<file path="src/rtl/product_accumulator_if.sv">
// Handshake and result bundle between the multiplier stream,
// the accumulator and the consumer; max outputs under PRODUCT_ACCUM_MAX_EN.
interface product_accumulator_if #(
   parameter int DATA_W = 32,
   parameter int SUM_W  = 38
);
   logic              EN_accum;
   logic              RDY_accum;
   logic              EN_blockRead;
   logic              VALID_memVal;
   logic [DATA_W-1:0] memVal_data;
   logic              VALID_result;
   logic              EN_getResult;
   logic [SUM_W-1:0]  result_sum;
   logic [6:0]        result_count;
`ifdef PRODUCT_ACCUM_MAX_EN
   logic [DATA_W-1:0] result_max;
   logic [5:0]        result_max_idx;
`endif

   modport slave (
`ifdef PRODUCT_ACCUM_MAX_EN
      output result_max,
      output result_max_idx,
`endif
      input  EN_accum,
      output RDY_accum,
      output EN_blockRead,
      input  VALID_memVal,
      input  memVal_data,
      output VALID_result,
      input  EN_getResult,
      output result_sum,
      output result_count
   );

   modport master (
`ifdef PRODUCT_ACCUM_MAX_EN
      input  result_max,
      input  result_max_idx,
`endif
      output EN_accum,
      input  RDY_accum,
      input  EN_blockRead,
      output VALID_memVal,
      output memVal_data,
      input  VALID_result,
      output EN_getResult,
      input  result_sum,
      input  result_count
   );
endinterface

</file>
<file path="src/rtl/product_accumulator.sv">
// Block-read reducer: sums NUM_WORDS streamed words and holds the result.
// Optional max/argmax tracking is enabled by PRODUCT_ACCUM_MAX_EN.
module product_accumulator #(
   parameter int DATA_W    = 32,
   parameter int NUM_WORDS = 64,
   parameter int SUM_W     = 38
) (
   input  logic clk,
   input  logic rst_n,
   product_accumulator_if.slave bus
);

   typedef enum logic [1:0] {
      IDLE,
      REQ,
      COLLECT,
      DONE
   } state_t;

   localparam logic [6:0] LAST = 7'(NUM_WORDS - 1);

   state_t           state;
   logic             rdy_q;
   logic             blk_q;
   logic             vres_q;
   logic [SUM_W-1:0] sum_q;
   logic [6:0]       cnt_q;
   logic [SUM_W-1:0] word_ext;

   assign word_ext = {{(SUM_W-DATA_W){1'b0}}, bus.memVal_data};

`ifdef PRODUCT_ACCUM_MAX_EN
   logic [DATA_W-1:0] max_q;
   logic [5:0]        idx_q;

   // strict compare so ties keep the earlier index
   always_ff @(posedge clk) begin
      if (!rst_n) begin
         max_q <= '0;
         idx_q <= '0;
      end else begin
         unique case (state)
            IDLE: begin
               if (bus.EN_accum) begin
                  max_q <= '0;
                  idx_q <= '0;
               end
            end
            REQ: begin
               if (bus.VALID_memVal) begin
                  max_q <= bus.memVal_data;
                  idx_q <= '0;
               end
            end
            COLLECT: begin
               if (bus.VALID_memVal &&
                   bus.memVal_data > max_q) begin
                  max_q <= bus.memVal_data;
                  idx_q <= cnt_q[5:0];
               end
            end
            default: ;
         endcase
      end
   end

   assign bus.result_max     = max_q;
   assign bus.result_max_idx = idx_q;
`endif

   always_ff @(posedge clk) begin
      if (!rst_n) begin
         state  <= IDLE;
         rdy_q  <= 1'b1;
         blk_q  <= 1'b0;
         vres_q <= 1'b0;
         sum_q  <= '0;
         cnt_q  <= '0;
      end else begin
         unique case (state)
            IDLE: begin
               if (bus.EN_accum) begin
                  state <= REQ;
                  rdy_q <= 1'b0;
                  blk_q <= 1'b1;
                  sum_q <= '0;
                  cnt_q <= '0;
               end
            end
            REQ: begin
               if (bus.VALID_memVal) begin
                  sum_q <= word_ext;
                  cnt_q <= 7'd1;
                  blk_q <= 1'b0;
                  if (NUM_WORDS == 1) begin
                     state  <= DONE;
                     vres_q <= 1'b1;
                  end else begin
                     state <= COLLECT;
                  end
               end
            end
            COLLECT: begin
               if (bus.VALID_memVal) begin
                  sum_q <= sum_q + word_ext;
                  cnt_q <= cnt_q + 7'd1;
                  if (cnt_q == LAST) begin
                     state  <= DONE;
                     vres_q <= 1'b1;
                  end
               end
            end
            DONE: begin
               if (bus.EN_getResult) begin
                  state  <= IDLE;
                  vres_q <= 1'b0;
                  rdy_q  <= 1'b1;
               end
            end
            default: begin
               state <= IDLE;
               rdy_q <= 1'b1;
               blk_q <= 1'b0;
            end
         endcase
      end
   end

   assign bus.RDY_accum    = rdy_q;
   assign bus.EN_blockRead = blk_q;
   assign bus.VALID_result = vres_q;
   assign bus.result_sum   = sum_q;
   assign bus.result_count = cnt_q;

endmodule

</file>
<file path="src/flat_wrapper.sv">
// flat-port wrapper written by rule: the top's interface ports become plain ports
module product_accumulator_flat 
#(
   parameter int DATA_W    = 32,
   parameter int NUM_WORDS = 64,
   parameter int SUM_W     = 38
)
  (clk, rst_n, bus_EN_accum, bus_RDY_accum, bus_EN_blockRead, bus_VALID_memVal, bus_memVal_data, bus_VALID_result, bus_EN_getResult, bus_result_sum, bus_result_count);
  product_accumulator_if #(.DATA_W(DATA_W), .SUM_W(SUM_W)) bus_i ();
  input  logic clk;
  input  logic rst_n;
  input wire logic [$bits(bus_i.EN_accum)-1:0] bus_EN_accum;
  output wire logic [$bits(bus_i.RDY_accum)-1:0] bus_RDY_accum;
  output wire logic [$bits(bus_i.EN_blockRead)-1:0] bus_EN_blockRead;
  input wire logic [$bits(bus_i.VALID_memVal)-1:0] bus_VALID_memVal;
  input wire logic [$bits(bus_i.memVal_data)-1:0] bus_memVal_data;
  output wire logic [$bits(bus_i.VALID_result)-1:0] bus_VALID_result;
  input wire logic [$bits(bus_i.EN_getResult)-1:0] bus_EN_getResult;
  output wire logic [$bits(bus_i.result_sum)-1:0] bus_result_sum;
  output wire logic [$bits(bus_i.result_count)-1:0] bus_result_count;
  assign bus_i.EN_accum = bus_EN_accum;
  assign bus_RDY_accum = bus_i.RDY_accum;
  assign bus_EN_blockRead = bus_i.EN_blockRead;
  assign bus_i.VALID_memVal = bus_VALID_memVal;
  assign bus_i.memVal_data = bus_memVal_data;
  assign bus_VALID_result = bus_i.VALID_result;
  assign bus_i.EN_getResult = bus_EN_getResult;
  assign bus_result_sum = bus_i.result_sum;
  assign bus_result_count = bus_i.result_count;
  product_accumulator #(.DATA_W(DATA_W), .NUM_WORDS(NUM_WORDS), .SUM_W(SUM_W)) u_core (.clk(clk), .rst_n(rst_n), .bus(bus_i));
endmodule
</file>
<file path="config.mk">
export PLATFORM = asap7
export DESIGN_NAME = product_accumulator_flat
export DESIGN_NICKNAME = d
export VERILOG_FILES = /design/src/rtl/product_accumulator_if.sv /design/src/rtl/product_accumulator.sv /design/src/flat_wrapper.sv
export SDC_FILE = /design/constraint.sdc
export NUM_CORES = 1
export LEC_CHECK = 0
export BUFFER_PORTS_ARGS = -buffer_cell BUFx2_ASAP7_75t_R
export CORE_UTILIZATION = 35
export CORNER = TC
export DETAILED_ROUTE_END_ITERATION = 10
export MAX_ROUTING_LAYER = M5
export PLACE_DENSITY = 0.54
export SYNTH_ARGS = -nofsm -noshare
export SYNTH_HDL_FRONTEND = slang
export SYNTH_SLANG_ARGS = --single-unit
</file>
<file path="constraint.sdc">
# times in ps, capacitances in fF
create_clock -name clk -period 490 [get_ports clk]
set_input_delay 147 -clock clk [delete_from_list [all_inputs] [get_ports clk]]
set_output_delay 147 -clock clk [all_outputs]
set_load 1 [all_outputs]
</file>
### Yosys cells after proc, flatten, opt, wreduce, memory -nomap -nowiden

Cells that the tools add are included.

* output and inout bits: 48
* bits in registers: 50
* input bits: 37
* word-level logic and storage cells: 51

* equality and inequality tests: 9
* $add $sub $neg: 2
* reductions and logical operators: 10
* mux-type cells: 24

Operators with widths (count)
* two-way mux 38 bit: 3
* one-hot mux 38 bit (3 select lines): 1
* adder 38 x 32 -> 38 bit: 1
* two-way mux 7 bit: 3
* one-hot mux 7 bit (3 select lines): 1
* two-way mux 2 bit: 5
* != test 2 bit, second input constant: 4
* one-hot mux 2 bit (4 select lines): 1
* AND reduction 4 bit: 2
* adder 7 x 1 -> 7 bit, second input constant: 1
* == test 7 x 6 -> 1 bit, second input constant: 1
* two-way mux 1 bit: 7
* one-hot mux 1 bit (2 select lines): 3
* AND reduction 3 bit: 2
* nonzero test 2 bit: 3
* AND reduction 5 bit: 1
* == test 2 bit, second input constant: 2
* nonzero test 3 bit: 1
* == test 2 x 1 -> 1 bit, second input constant: 1
* zero test 2 bit: 1
* != test 2 x 1 -> 1 bit, second input constant: 1

### Logic depth before layout (Yosys ltp)

Gate-level depths: netlist of the first run.

* depth in word-level cells: 4
* mapped depth: 11
* mapped depth without buffers: 11

### Worst setup path after synthesis of the first run

OpenSTA, ideal clock, no wires.

* path type: input to register
* from: input port bus_memVal_data[0]
* to: register u_core.sum_q[28] (netlist: u_core.bus.result_sum[28])
* cell stages on the path: 10
* arrival time: 440.0 ps
* path slack: 31.9 ps
* cells stage by stage: AND2x2 -> FAx1 -> MAJx2 -> OA211x2 -> OA31x2 -> OA221x2 -> AO21x2 -> AND5x1 -> AO221x1 -> AO22x2

* cells in the longest elaborated chain, start to end: 3

Ends and longest elaborated chain
* start: declaration: line flat_wrapper.sv:16 `input wire logic [$bits(bus_i.memVal_data)-1:0] bus_memVal_data;`
* adder 38 x 32 -> 38 bit: line product_accumulator.sv:105 `sum_q <= sum_q + word_ext;`
* two-way mux 38 bit: line product_accumulator.sv:104 `if (bus.VALID_memVal) begin`
* one-hot mux 38 bit (3 select lines): line product_accumulator.sv:80 `unique case (state)`
* end signal: assignment: line product_accumulator.sv:92 `sum_q <= word_ext;`
* end signal: assignment: line product_accumulator.sv:105
* end: declaration: line product_accumulator.sv:26 `logic [SUM_W-1:0] sum_q;`

Every way passes these cells. The select of a mux whose other input is x is not followed.
A chain may end at the register's enable or synchronous reset.

### Final worst setup path of the first run

Ends and elaborated chain as after synthesis.

==> run_results.csv, run 1 <==
group,metric,value,unit
run_status,status,"completed",
sta,relSlewSlack,0.555,
critical_path,critical_path.endpoint,"u_core.bus.result_sum[28]",
clock_network,clkLatencyLatePin,64,ps
die,start_util,0.357,
synthesis,synth.area.top_cells,"DFFHQNx1 (18%), XNOR2x2 (7.4%), AND2x2 (6.5%)",
pwr,clockPowerShare,0.139,
pwr,cellLeakagePower,0.0805,uW
finish,final_cell_area,92.4,um2
synthesis,synth_comb_area_leader,"compound AO/OA/AOI/OAI gates",
synthesis,synthAdderAreaFrac,0.0231,
die,dieHeight,17.4,um
drt,wl_m4,146,um
clock_network,cts_repair_resize_count,0,
synthesis,synthesis.nets,749,
hold_path,hold_path_class,"reg -> reg",
sta,slew_viol_final,0,
global_routing,grt_pass1_vias,6582,
drt,num_vias,7025,
critical_path,ff2ff_setup_slack,93,ps
pwr,ir_drop,1.58,mV
die,dieArea,302,um2
drt,drt_iter0_drc,213,
finish,final_cell_mix,"BUFx2 (84), INVx1 (69), AND2x2 (62)",
drt,m2_length,859,um
synthesis,yosys.area_share.simple,0.268,
sta,worst_slack,68.4,ps
synthesis,synth_compound_area_frac,0.360,
die,row_count,56,
clock_network,cts-buffers-inserted,5,
pwr,switchingPower,226,uW
drt,wirelength,2.15,mm
critical_path,r2r_end,"u_core.bus.result_sum[28]",
synthesis,syn_avg_cell_area,0.116,um2
critical_path,crit-reg2reg-launch,"u_core.bus.result_sum[0]",
clock_network,path_clk_slew,36,ps
finish,fillers,1244,
drt,postRouteAntennaNets,0,
clock_network,cts.path.max_buffers,2,
die,ios,85,
drt,drc_errors,0,
pwr,swShare,0.418,
finish,syn_to_final_growth,11.5,%
critical_path,arrival,473,ps
global_routing,grt.total_usage,0.110,
placement,dpl.hpwl,1.64,mm
sta,fmax,2370,MHz
drt,wl_per_cell,2.39,um
synthesis,syn_inst,711,
finish,final_nets,823,
finish,insertedDiodeCount,0,
pwr,seqPwrFrac,0.292,
flow_run,maxCapViolCount,0,
die,die_w,17.4,um
sta,layout_min_cycle_time,422,ps
clock_network,cts.sinks,50,
critical_path,start_kind,"input port",
pwr,p_int,314,uW
placement,placed_cell_area,91.1,um2
synthesis,synth_top_area_cell,"DFFHQNx1",
clock_network,cts_tree,"built",
drt,drt_first_pass_iters,4,
global_routing,overflow,0,
critical_path,cp.required,542,ps
sta,grt_setup_unrepaired,"false",
placement,gp_congestion,0.624,
die,coreArea,232,um2
drt,vias_per_cell,7.82,
critical_path,worstPathMaxFanout,4,
global_routing,grt_max_degree,34,
sta,fin_skew,5.59,ps
global_routing,grt_pass1_wl,3.34,mm
critical_path,rr_worst_depth,11,
placement,portBuffers,84,
pwr,power_density,5850,nW/um2
clock_network,htreeDepth,2,
clock_network,clockRootBuffer,"BUFx4",
sta,min_period_over_period,0.860,
placement,dp_slack,0.458,ps
critical_path,cp-end-kind,"flop",
finish,final_common_cell,"BUFx2",
synthesis,synth-seq-area-share,0.176,
critical_path,startpoint,"bus_memVal_data[0]",
clock_network,hold_buffers,0,
pwr,totalPowerFinal,540,uW
critical_path,path_class,"in -> reg",
synthesis,synth-seq-cells,50,
synthesis,synth-xor-area-share,0.101,
sta,hold_violations,0,
synthesis,netlist.area_leader.share,0.176,
clock_network,cts_setup_buffers,0,
finish,drive_above_1_share,0.475,
drt,wl_m3,1.08,mm
sta,finalSetupTns,0,ps
synthesis,synth_area,82.8,um2
synthesis,ys_warn_count,1,
sta,worst_pin_slew,143,ps
pwr,combPwrFrac,0.570,
sta,setup_viol,0,
synthesis,yosysUniqueCellTypes,42,
## power by group through the flow
| stage | clock network [uW] | registers [uW] | logic, uW |
|---|---|---|---|
| 5_1_grt | 79.9 | 159 | 322 |
| 2_1_floorplan | 0 | 157 | 258 |
| 3_3_place_gp | 0 | 163 | 305 |
| 3_5_place_dp | 0 | 163 | 307 |
| 6_report | 75.0 | 158 | 308 |
| 4_1_cts | 76.9 | 157 | 308 |
## logic make-up (layout without fill, tap and decap cells)
family / after synthesis / after routing
buffers and inverters: 110 / 185
XOR/XNOR: 52 / 52
adder cells (fa/ha/maj): 14 / 14
AND/OR/NAND/NOR: 240 / 240
AO/OA/AOI/OAI: 245 / 245
flip-flops: 50 / 50
## state kept, by name, summed over array words and instances (netlist names)
signal and flops:
u_core.bus.EN_blockRead 1, u_core.bus.RDY_accum 1, u_core.bus.VALID_result 1, u_core.bus.result_count 7
u_core.bus.result_sum 38, u_core.state 2
## how the worst min path moves through the flow
stage                     cells after the start  slack [ps]               startpoint                      end
after floorplan                               2          64  u_core.bus.VALID_result  u_core.bus.VALID_result
after global routing                          2          68  u_core.bus.VALID_result  u_core.bus.VALID_result
after global placement                        2          67  u_core.bus.VALID_result  u_core.bus.VALID_result
after CTS                                     2          67  u_core.bus.VALID_result  u_core.bus.VALID_result
after detailed placement                      2          67  u_core.bus.VALID_result  u_core.bus.VALID_result
final                                         2          65  u_core.bus.VALID_result  u_core.bus.VALID_result
## synthesized netlist by cell type (all sizes together)
cell type and instances:
AND5 2, OAI22 3, NAND3 8, NOR2 17, AOI21 16, AND2 62, OR4 6, OA31 11
AOI211 5, AO21 51, AO221 19, AO32 11, NOR3 4, OA21 48, XNOR2 40, FA 1
XOR2 12, OR2 19, OA22 1, OA211 39, OA221 1, AO31 3, AO211 4, MAJ 13
BUF 29, AO22 15, NAND2 45, OR5 2, AO222 1, AND4 9, OR3 33, DFFHQN 50
AND3 33, INV 81, AOI22 2, OAI21 15
## through the flow
step / instances / hold WS, ps / util
after floorplan: 711 / 63.9 / -
after global placement: 890 / 67.3 / 0.393
after detailed placement: 890 / 67.1 / 0.393
after CTS: 898 / 66.6 / 0.398
after global routing: 898 / 67.6 / 0.398
final: 898 / 65.4 / 0.398
## area by class of cell
type | instances | area, um2 | share of cell area
Clock inverter | 3 | 0.744 | 0.00805
Timing Repair Buffer | 96 | 7.23 | 0.0783
Multi-Input combinational cell | 551 | 62.3 | 0.674
Clock buffer | 5 | 0.510 | 0.00552
Tap cell | 112 | 3.27 | 0.0354
Sequential cell | 50 | 14.6 | 0.158
Inverter | 81 | 3.75 | 0.0406
## layer usage
metal / part of all wire / global-route usage / vias up
M1: - / - / 2690
M2: 0.40 / 0.197 / 3924
M3: 0.50 / 0.178 / 349
M4: 0.068 / 0.0161 / 62
M5: 0.028 / 0.0177 / 0
M6: 0 / - / 0
M7: 0 / - / -
## critical path: stages
cell and delay, ps:
BUFx2 17, AND2x2 23, FAx1 32, MAJx2 38, OA211x2 33, OA31x2 32, OA221x2 30, AO21x2 32
AND5x1 43, AO221x1 22, AO22x2 23
No activity file was read; power rests on OpenSTA's default activity.
==> run 2: changes to the inputs <==
--- a/config.mk
+++ b/config.mk
@@ -6,11 +6,11 @@
 export NUM_CORES = 1
 export LEC_CHECK = 0
 export BUFFER_PORTS_ARGS = -buffer_cell BUFx2_ASAP7_75t_R
-export CORE_UTILIZATION = 35
+export CORE_UTILIZATION = 45
 export CORNER = TC
 export DETAILED_ROUTE_END_ITERATION = 10
 export MAX_ROUTING_LAYER = M5
-export PLACE_DENSITY = 0.54
+export PLACE_DENSITY = 0.7
 export SYNTH_ARGS = -nofsm -noshare
 export SYNTH_HDL_FRONTEND = slang
 export SYNTH_SLANG_ARGS = --single-unit
==> run 2 against run 1 <==
Net effect:
- non-clock buffer count is 3 lower
- cell count is 1.9% lower
- setup slack worse by 1.5 ps
- combinational power hardly changed
- total power is 6.1% higher
- largest power group unchanged
- critical endpoint unchanged
- die area is 20% lower
- via count is 0.64% lower
- highest routed layer unchanged
- first-iteration DRC count is 15% lower
- clock skew is 1.4 ps lower
- register-to-register slack hardly changed
- utilization is 12 points higher
- largest cell class unchanged
==> run_results.csv, run 2 (synthesis results as in run 1) <==
group,metric,value,unit
run_status,status,"completed",
sta,worst_pin_slew,164,ps
finish,final_nets,820,
clock_network,cts.sinks,50,
clock_network,cts.path.max_buffers,2,
critical_path,crit_chain,"BUFx2 > AND2x2 > FAx1 > MAJx2 > OA211x2 > OA31x2 > OA221x2 > AO21x2 > AND5x1 > AO221x1 > AO22x2",
hold_path,hold_path_depth,2,
critical_path,crit-reg2reg-launch,"u_core.bus.result_sum[0]",
critical_path,cp.required,542,ps
drt,vias_per_cell,7.92,
sta,relSlewSlack,0.486,
die,dieArea,242,um2
flow_run,maxCapViolCount,0,
finish,syn_to_final_growth,11.4,%
die,start_util,0.464,
clock_network,htreeDepth,2,
pwr,power_density,6220,nW/um2
drt,wl_m3,1.00,mm
drt,num_vias,6980,
critical_path,cp-end-kind,"flop",
clock_network,clockRootBuffer,"BUFx4",
placement,portBuffers,84,
critical_path,rr_worst_depth,11,
sta,min_period_over_period,0.863,
critical_path,arrival,475,ps
pwr,cellLeakagePower,0.0814,uW
drt,top_layer,"M5",
placement,gp_congestion,0.625,
clock_network,cts_tree,"built",
global_routing,grt_pass1_vias,6579,
placement,dpl.hpwl,1.51,mm
clock_network,hold_buffers,0,
global_routing,grt_pass1_wl,3.15,mm
finish,final_cell_mix,"BUFx2 (84), INVx1 (69), AND2x2 (62)",
critical_path,crit_buf_inv,1,
drt,wl_m4,146,um
drt,drt_first_pass_iters,4,
hold_path,worstHoldStart,"u_core.bus.VALID_result",
drt,m2_length,784,um
clock_network,cts_repair_resize_count,0,
global_routing,overflow,0,
clock_network,cts_setup_buffers,0,
clock_network,path_clk_slew,32,ps
drt,wirelength,2.00,mm
drt,drc_errors,0,
sta,slew_viol_final,0,
sta,fin_hold_ws,65.1,ps
critical_path,ff2ff_setup_slack,94,ps
finish,final_cell_area,92.2,um2
sta,hold_violations,0,
critical_path,r2r_end,"u_core.bus.result_sum[28]",
finish,fin_util,0.516,
pwr,totalPowerFinal,573,uW
drt,postRouteAntennaNets,0,
global_routing,grt_max_degree,42,
drt,drt_iter0_drc,180,
finish,insertedDiodeCount,0,
sta,layout_min_cycle_time,423,ps
die,row_count,49,
die,die_w,15.6,um
critical_path,start_kind,"input port",
sta,fin_skew,4.20,ps
critical_path,cpMaxStageDelayCell,"AND5x1",
sta,setup_viol,0,
clock_network,clkLatencyLatePin,63,ps
placement,placed_cell_area,90.5,um2
die,ios,85,
sta,grt_setup_unrepaired,"false",
hold_path,hold_end,"u_core.bus.VALID_result",
pwr,ir_drop,1.92,mV
critical_path,worstPathMaxFanout,4,
critical_path,slowest_delay,43,ps
finish,largest_reg_flops,38,
critical_path,cp_top_family,"compound AO/OA/AOI/OAI gates",
clock_network,cts-buffers-inserted,5,
finish,final_common_cell,"BUFx2",
die,dieHeight,15.6,um
hold_path,hold_path_class,"reg -> reg",
drt,wl_per_cell,2.27,um
critical_path,path_class,"in -> reg",
finish,drive_above_1_share,0.473,
die,coreArea,179,um2
global_routing,grt.total_usage,0.128,
sta,fmax,2360,MHz
finish,fillers,944,
[run 2: cell types whose count changed in the layout (fill, tap and decap cells not counted)]
| cell | previous run | this run |
|---|---|---|
| CKINVDCx5p33 | 2 | 1 |
| INVx5 | 1 | 0 |
| BUFx6f | 1 | 2 |
| BUFx3 | 11 | 7 |
| BUFx24 | 0 | 2 |
[run 2: through the flow]
stage,instances,setup TNS (ps),setup WS [ps]
6_report,881,0,66.9
3_5_place_dp,873,-0.608,-0.608
3_3_place_gp,873,0,6.24
5_1_grt,881,0,62.6
4_1_cts,881,0,70.9
2_1_floorplan,711,0,31.9
[run 2: worst max path at each step]
| stage | start | to | slack, ps | depth (start not counted) |
|---|---|---|---|---|
| floorplan | bus_memVal_data[0] | u_core.bus.result_sum[28] | 32 | 10 |
| global placement | bus_memVal_data[0] | u_core.bus.result_sum[28] | 6 | 11 |
| detailed placement | bus_memVal_data[0] | u_core.bus.result_sum[28] | -0.6 | 11 |
| CTS | bus_memVal_data[0] | u_core.bus.result_sum[28] | 71 | 11 |
| global route | bus_memVal_data[0] | u_core.bus.result_sum[28] | 63 | 11 |
| finish | bus_memVal_data[0] | u_core.bus.result_sum[28] | 67 | 11 |
[run 2: cell type report]
class,instances,area [um2],area share
inverters,81,3.75,0.0406
repair buffers,93,7.03,0.0762
clock inverters,1,0.321,0.00348
flip-flops and latches,50,14.6,0.158
multi-input cells,551,62.3,0.676
well taps,98,2.86,0.0310
clock buffers,7,1.39,0.0150
[run 2: report_power, final]
group | total (uW) | leakage (uW) | internal (uW) | switching [uW]
combinational | 305 | 0.0681 | 149 | 156
clock | 110 | 0.00217 | 60.7 | 48.9
sequential | 158 | 0.0112 | 141 | 16.9
total | 573 | 0.0814 | 351 | 222
[run 2: worst min-delay path, stage by stage, from the launching register on]
cell      delay, ps
DFFHQNx1         58
NAND2x1          10
AND3x1           16
[run 2: per-layer routing]
| layer | GRT usage | vias up |
|---|---|---|
| M1 | - | 2685 |
| M2 | 0.224 | 3812 |
| M3 | 0.209 | 417 |
| M4 | 0.0176 | 66 |
| M5 | 0.0247 | 0 |
| M6 | - | 0 |
| M7 | - | - |
==> run 3: changes to the inputs <==
--- a/config.mk
+++ b/config.mk
@@ -5,7 +5,8 @@
 export SDC_FILE = /design/constraint.sdc
 export NUM_CORES = 1
 export LEC_CHECK = 0
-export BUFFER_PORTS_ARGS = -buffer_cell BUFx2_ASAP7_75t_R
+export ABC_CLOCK_PERIOD_IN_PS = 490
+export BUFFER_PORTS_ARGS = -buffer_cell BUFx4_ASAP7_75t_R
 export CORE_UTILIZATION = 45
 export CORNER = TC
 export DETAILED_ROUTE_END_ITERATION = 10
==> run 3 against run 2 <==
Net effect:
- die area unchanged
- critical path depth unchanged
- global-route usage down 0.093 points
- maximum frequency down 0.23%
- sequential power barely moved
- clock-buffer cell count shrank 2
- utilization is 0.98 points higher
- cell count did not move
- largest cell class unchanged
- largest power group unchanged
- highest routed layer unchanged
==> run_results.csv, run 3 (synthesis results as in run 1) <==
group,metric,value,unit
run_status,status,"completed",
drt,wl_m4,141,um
sta,setup_viol,0,
hold_path,hold_path_class,"reg -> reg",
die,coreArea,179,um2
finish,finalNonFillerCells,881,
finish,drive_above_1_share,0.473,
sta,worst_pin_slew,165,ps
critical_path,path_class,"in -> reg",
sta,min_period_over_period,0.865,
pwr,combPwrFrac,0.580,
sta,slew_viol_final,0,
global_routing,grt_max_degree,42,
sta,fmax,2360,MHz
die,start_util,0.464,
critical_path,worstPathMaxFanout,4,
finish,final_common_cell,"BUFx4",
die,dieArea,242,um2
drt,drt_iter0_drc,211,
clock_network,htreeDepth,2,
critical_path,cp.required,543,ps
clock_network,clockRootBuffer,"BUFx4",
drt,wl_per_cell,2.24,um
finish,final_cell_mix,"BUFx4 (89), INVx1 (69), AND2x2 (62)",
drt,drc_errors,0,
critical_path,cp-end-kind,"flop",
pwr,switchingPower,222,uW
clock_network,cts.path.max_buffers,2,
sta,fin_skew,6.08,ps
pwr,clockPowerShare,0.131,
global_routing,grt.total_usage,0.127,
die,ios,85,
critical_path,start_kind,"input port",
pwr,seqPwrFrac,0.289,
drt,num_vias,6954,
drt,vias_per_cell,7.89,
sta,fin_hold_ws,65.3,ps
placement,dpl.cell_count,873,
pwr,cellLeakagePower,0.0859,uW
pwr,ir_drop,1.95,mV
finish,syn_to_final_growth,13.5,%
drt,drt_first_pass_iters,4,
finish,largest_reg_flops,38,
global_routing,grt_pass1_wl,3.16,mm
pwr,swShare,0.406,
die,die_w,15.6,um
sta,hold_violations,0,
clock_network,clkLatencyLatePin,64,ps
placement,dpl.hpwl,1.49,mm
global_routing,overflow,0,
finish,fillers,959,
clock_network,cts.sinks,50,
sta,relSlewSlack,0.483,
critical_path,arrival,477,ps
drt,m2_length,766,um
flow_run,maxCapViolCount,0,
finish,final_nets,820,
global_routing,grt_pass1_vias,6606,
placement,gp_congestion,0.651,
sta,layout_min_cycle_time,424,ps
clock_network,cts-buffers-inserted,5,
drt,postRouteAntennaNets,0,
drt,wl_m3,1.01,mm
die,row_count,49,
die,dieHeight,15.6,um
pwr,p_int,324,uW
drt,wirelength,1.97,mm
clock_network,cts_repair_resize_count,0,
clock_network,path_clk_slew,33,ps
placement,portBuffers,84,
clock_network,cts_tree,"built",
pwr,power_density,5800,nW/um2
sta,grt_setup_unrepaired,"false",
finish,insertedDiodeCount,0,
clock_network,hold_buffers,0,
clock_network,cts_setup_buffers,0,
-- run 3: path summary, 6_finish.rpt --
path | from | to | slack [ps] | cells past startpoint
max | bus_memVal_data[0] | u_core.bus.result_sum[28] | 66 | 11
min | u_core.bus.VALID_result | u_core.bus.VALID_result | 65 | 2
max reg2reg | u_core.bus.result_sum[0] | u_core.bus.result_sum[28] | 99 | 11
min reg2reg | u_core.bus.VALID_result | u_core.bus.VALID_result | 65 | 2
-- run 3: power by group through the flow --
| stage | logic, uW | registers [uW] | clock network [uW] |
|---|---|---|---|
| 2_1_floorplan | 258 | 157 | 0 |
| 4_1_cts | 315 | 157 | 72.3 |
| 5_1_grt | 329 | 159 | 75.8 |
| 3_5_place_dp | 314 | 163 | 0 |
| 3_3_place_gp | 311 | 163 | 0 |
| 6_report | 316 | 158 | 71.5 |
-- run 3: layer usage --
metal  vias to the layer above  global-route usage  share of wire
M5                           0              0.0217          0.029
M2                        3816               0.224           0.39
M1                        2684                   -              -
M3                         390               0.207           0.51
M7                           -                   -              0
M6                           0                   -              0
M4                          64              0.0186          0.071
-- run 3: layout make-up --
type	instances	area, um2	area share
clock inverters	3	0.496	0.00528
clock buffers	5	0.510	0.00543
repair buffers	93	9.48	0.101
flip-flops and latches	50	14.6	0.155
inverters	81	3.75	0.0399
well taps	98	2.86	0.0304
multi-input cells	551	62.3	0.663
-- run 3: critical path: stages --
cell and delay, ps:
BUFx4 23, AND2x2 23, FAx1 31, MAJx2 38
OA211x2 33, OA31x2 33, OA221x2 29, AO21x2 31
AND5x1 42, AO221x1 22, AO22x2 23
-- run 3: metrics by stage --
stage	setup TNS (ps)	util	instance area [um2]	power [uW]	worst slack, ps
4_1_cts	0	0.526	94.0	545	68.7
3_5_place_dp	-3.18	0.520	93.0	477	-3.18
3_3_place_gp	0	0.520	93.0	474	2.21
5_1_grt	0	0.526	94.0	564	61.3
2_1_floorplan	0	-	82.8	415	31.9
6_report	0	0.526	94.0	545	66.0
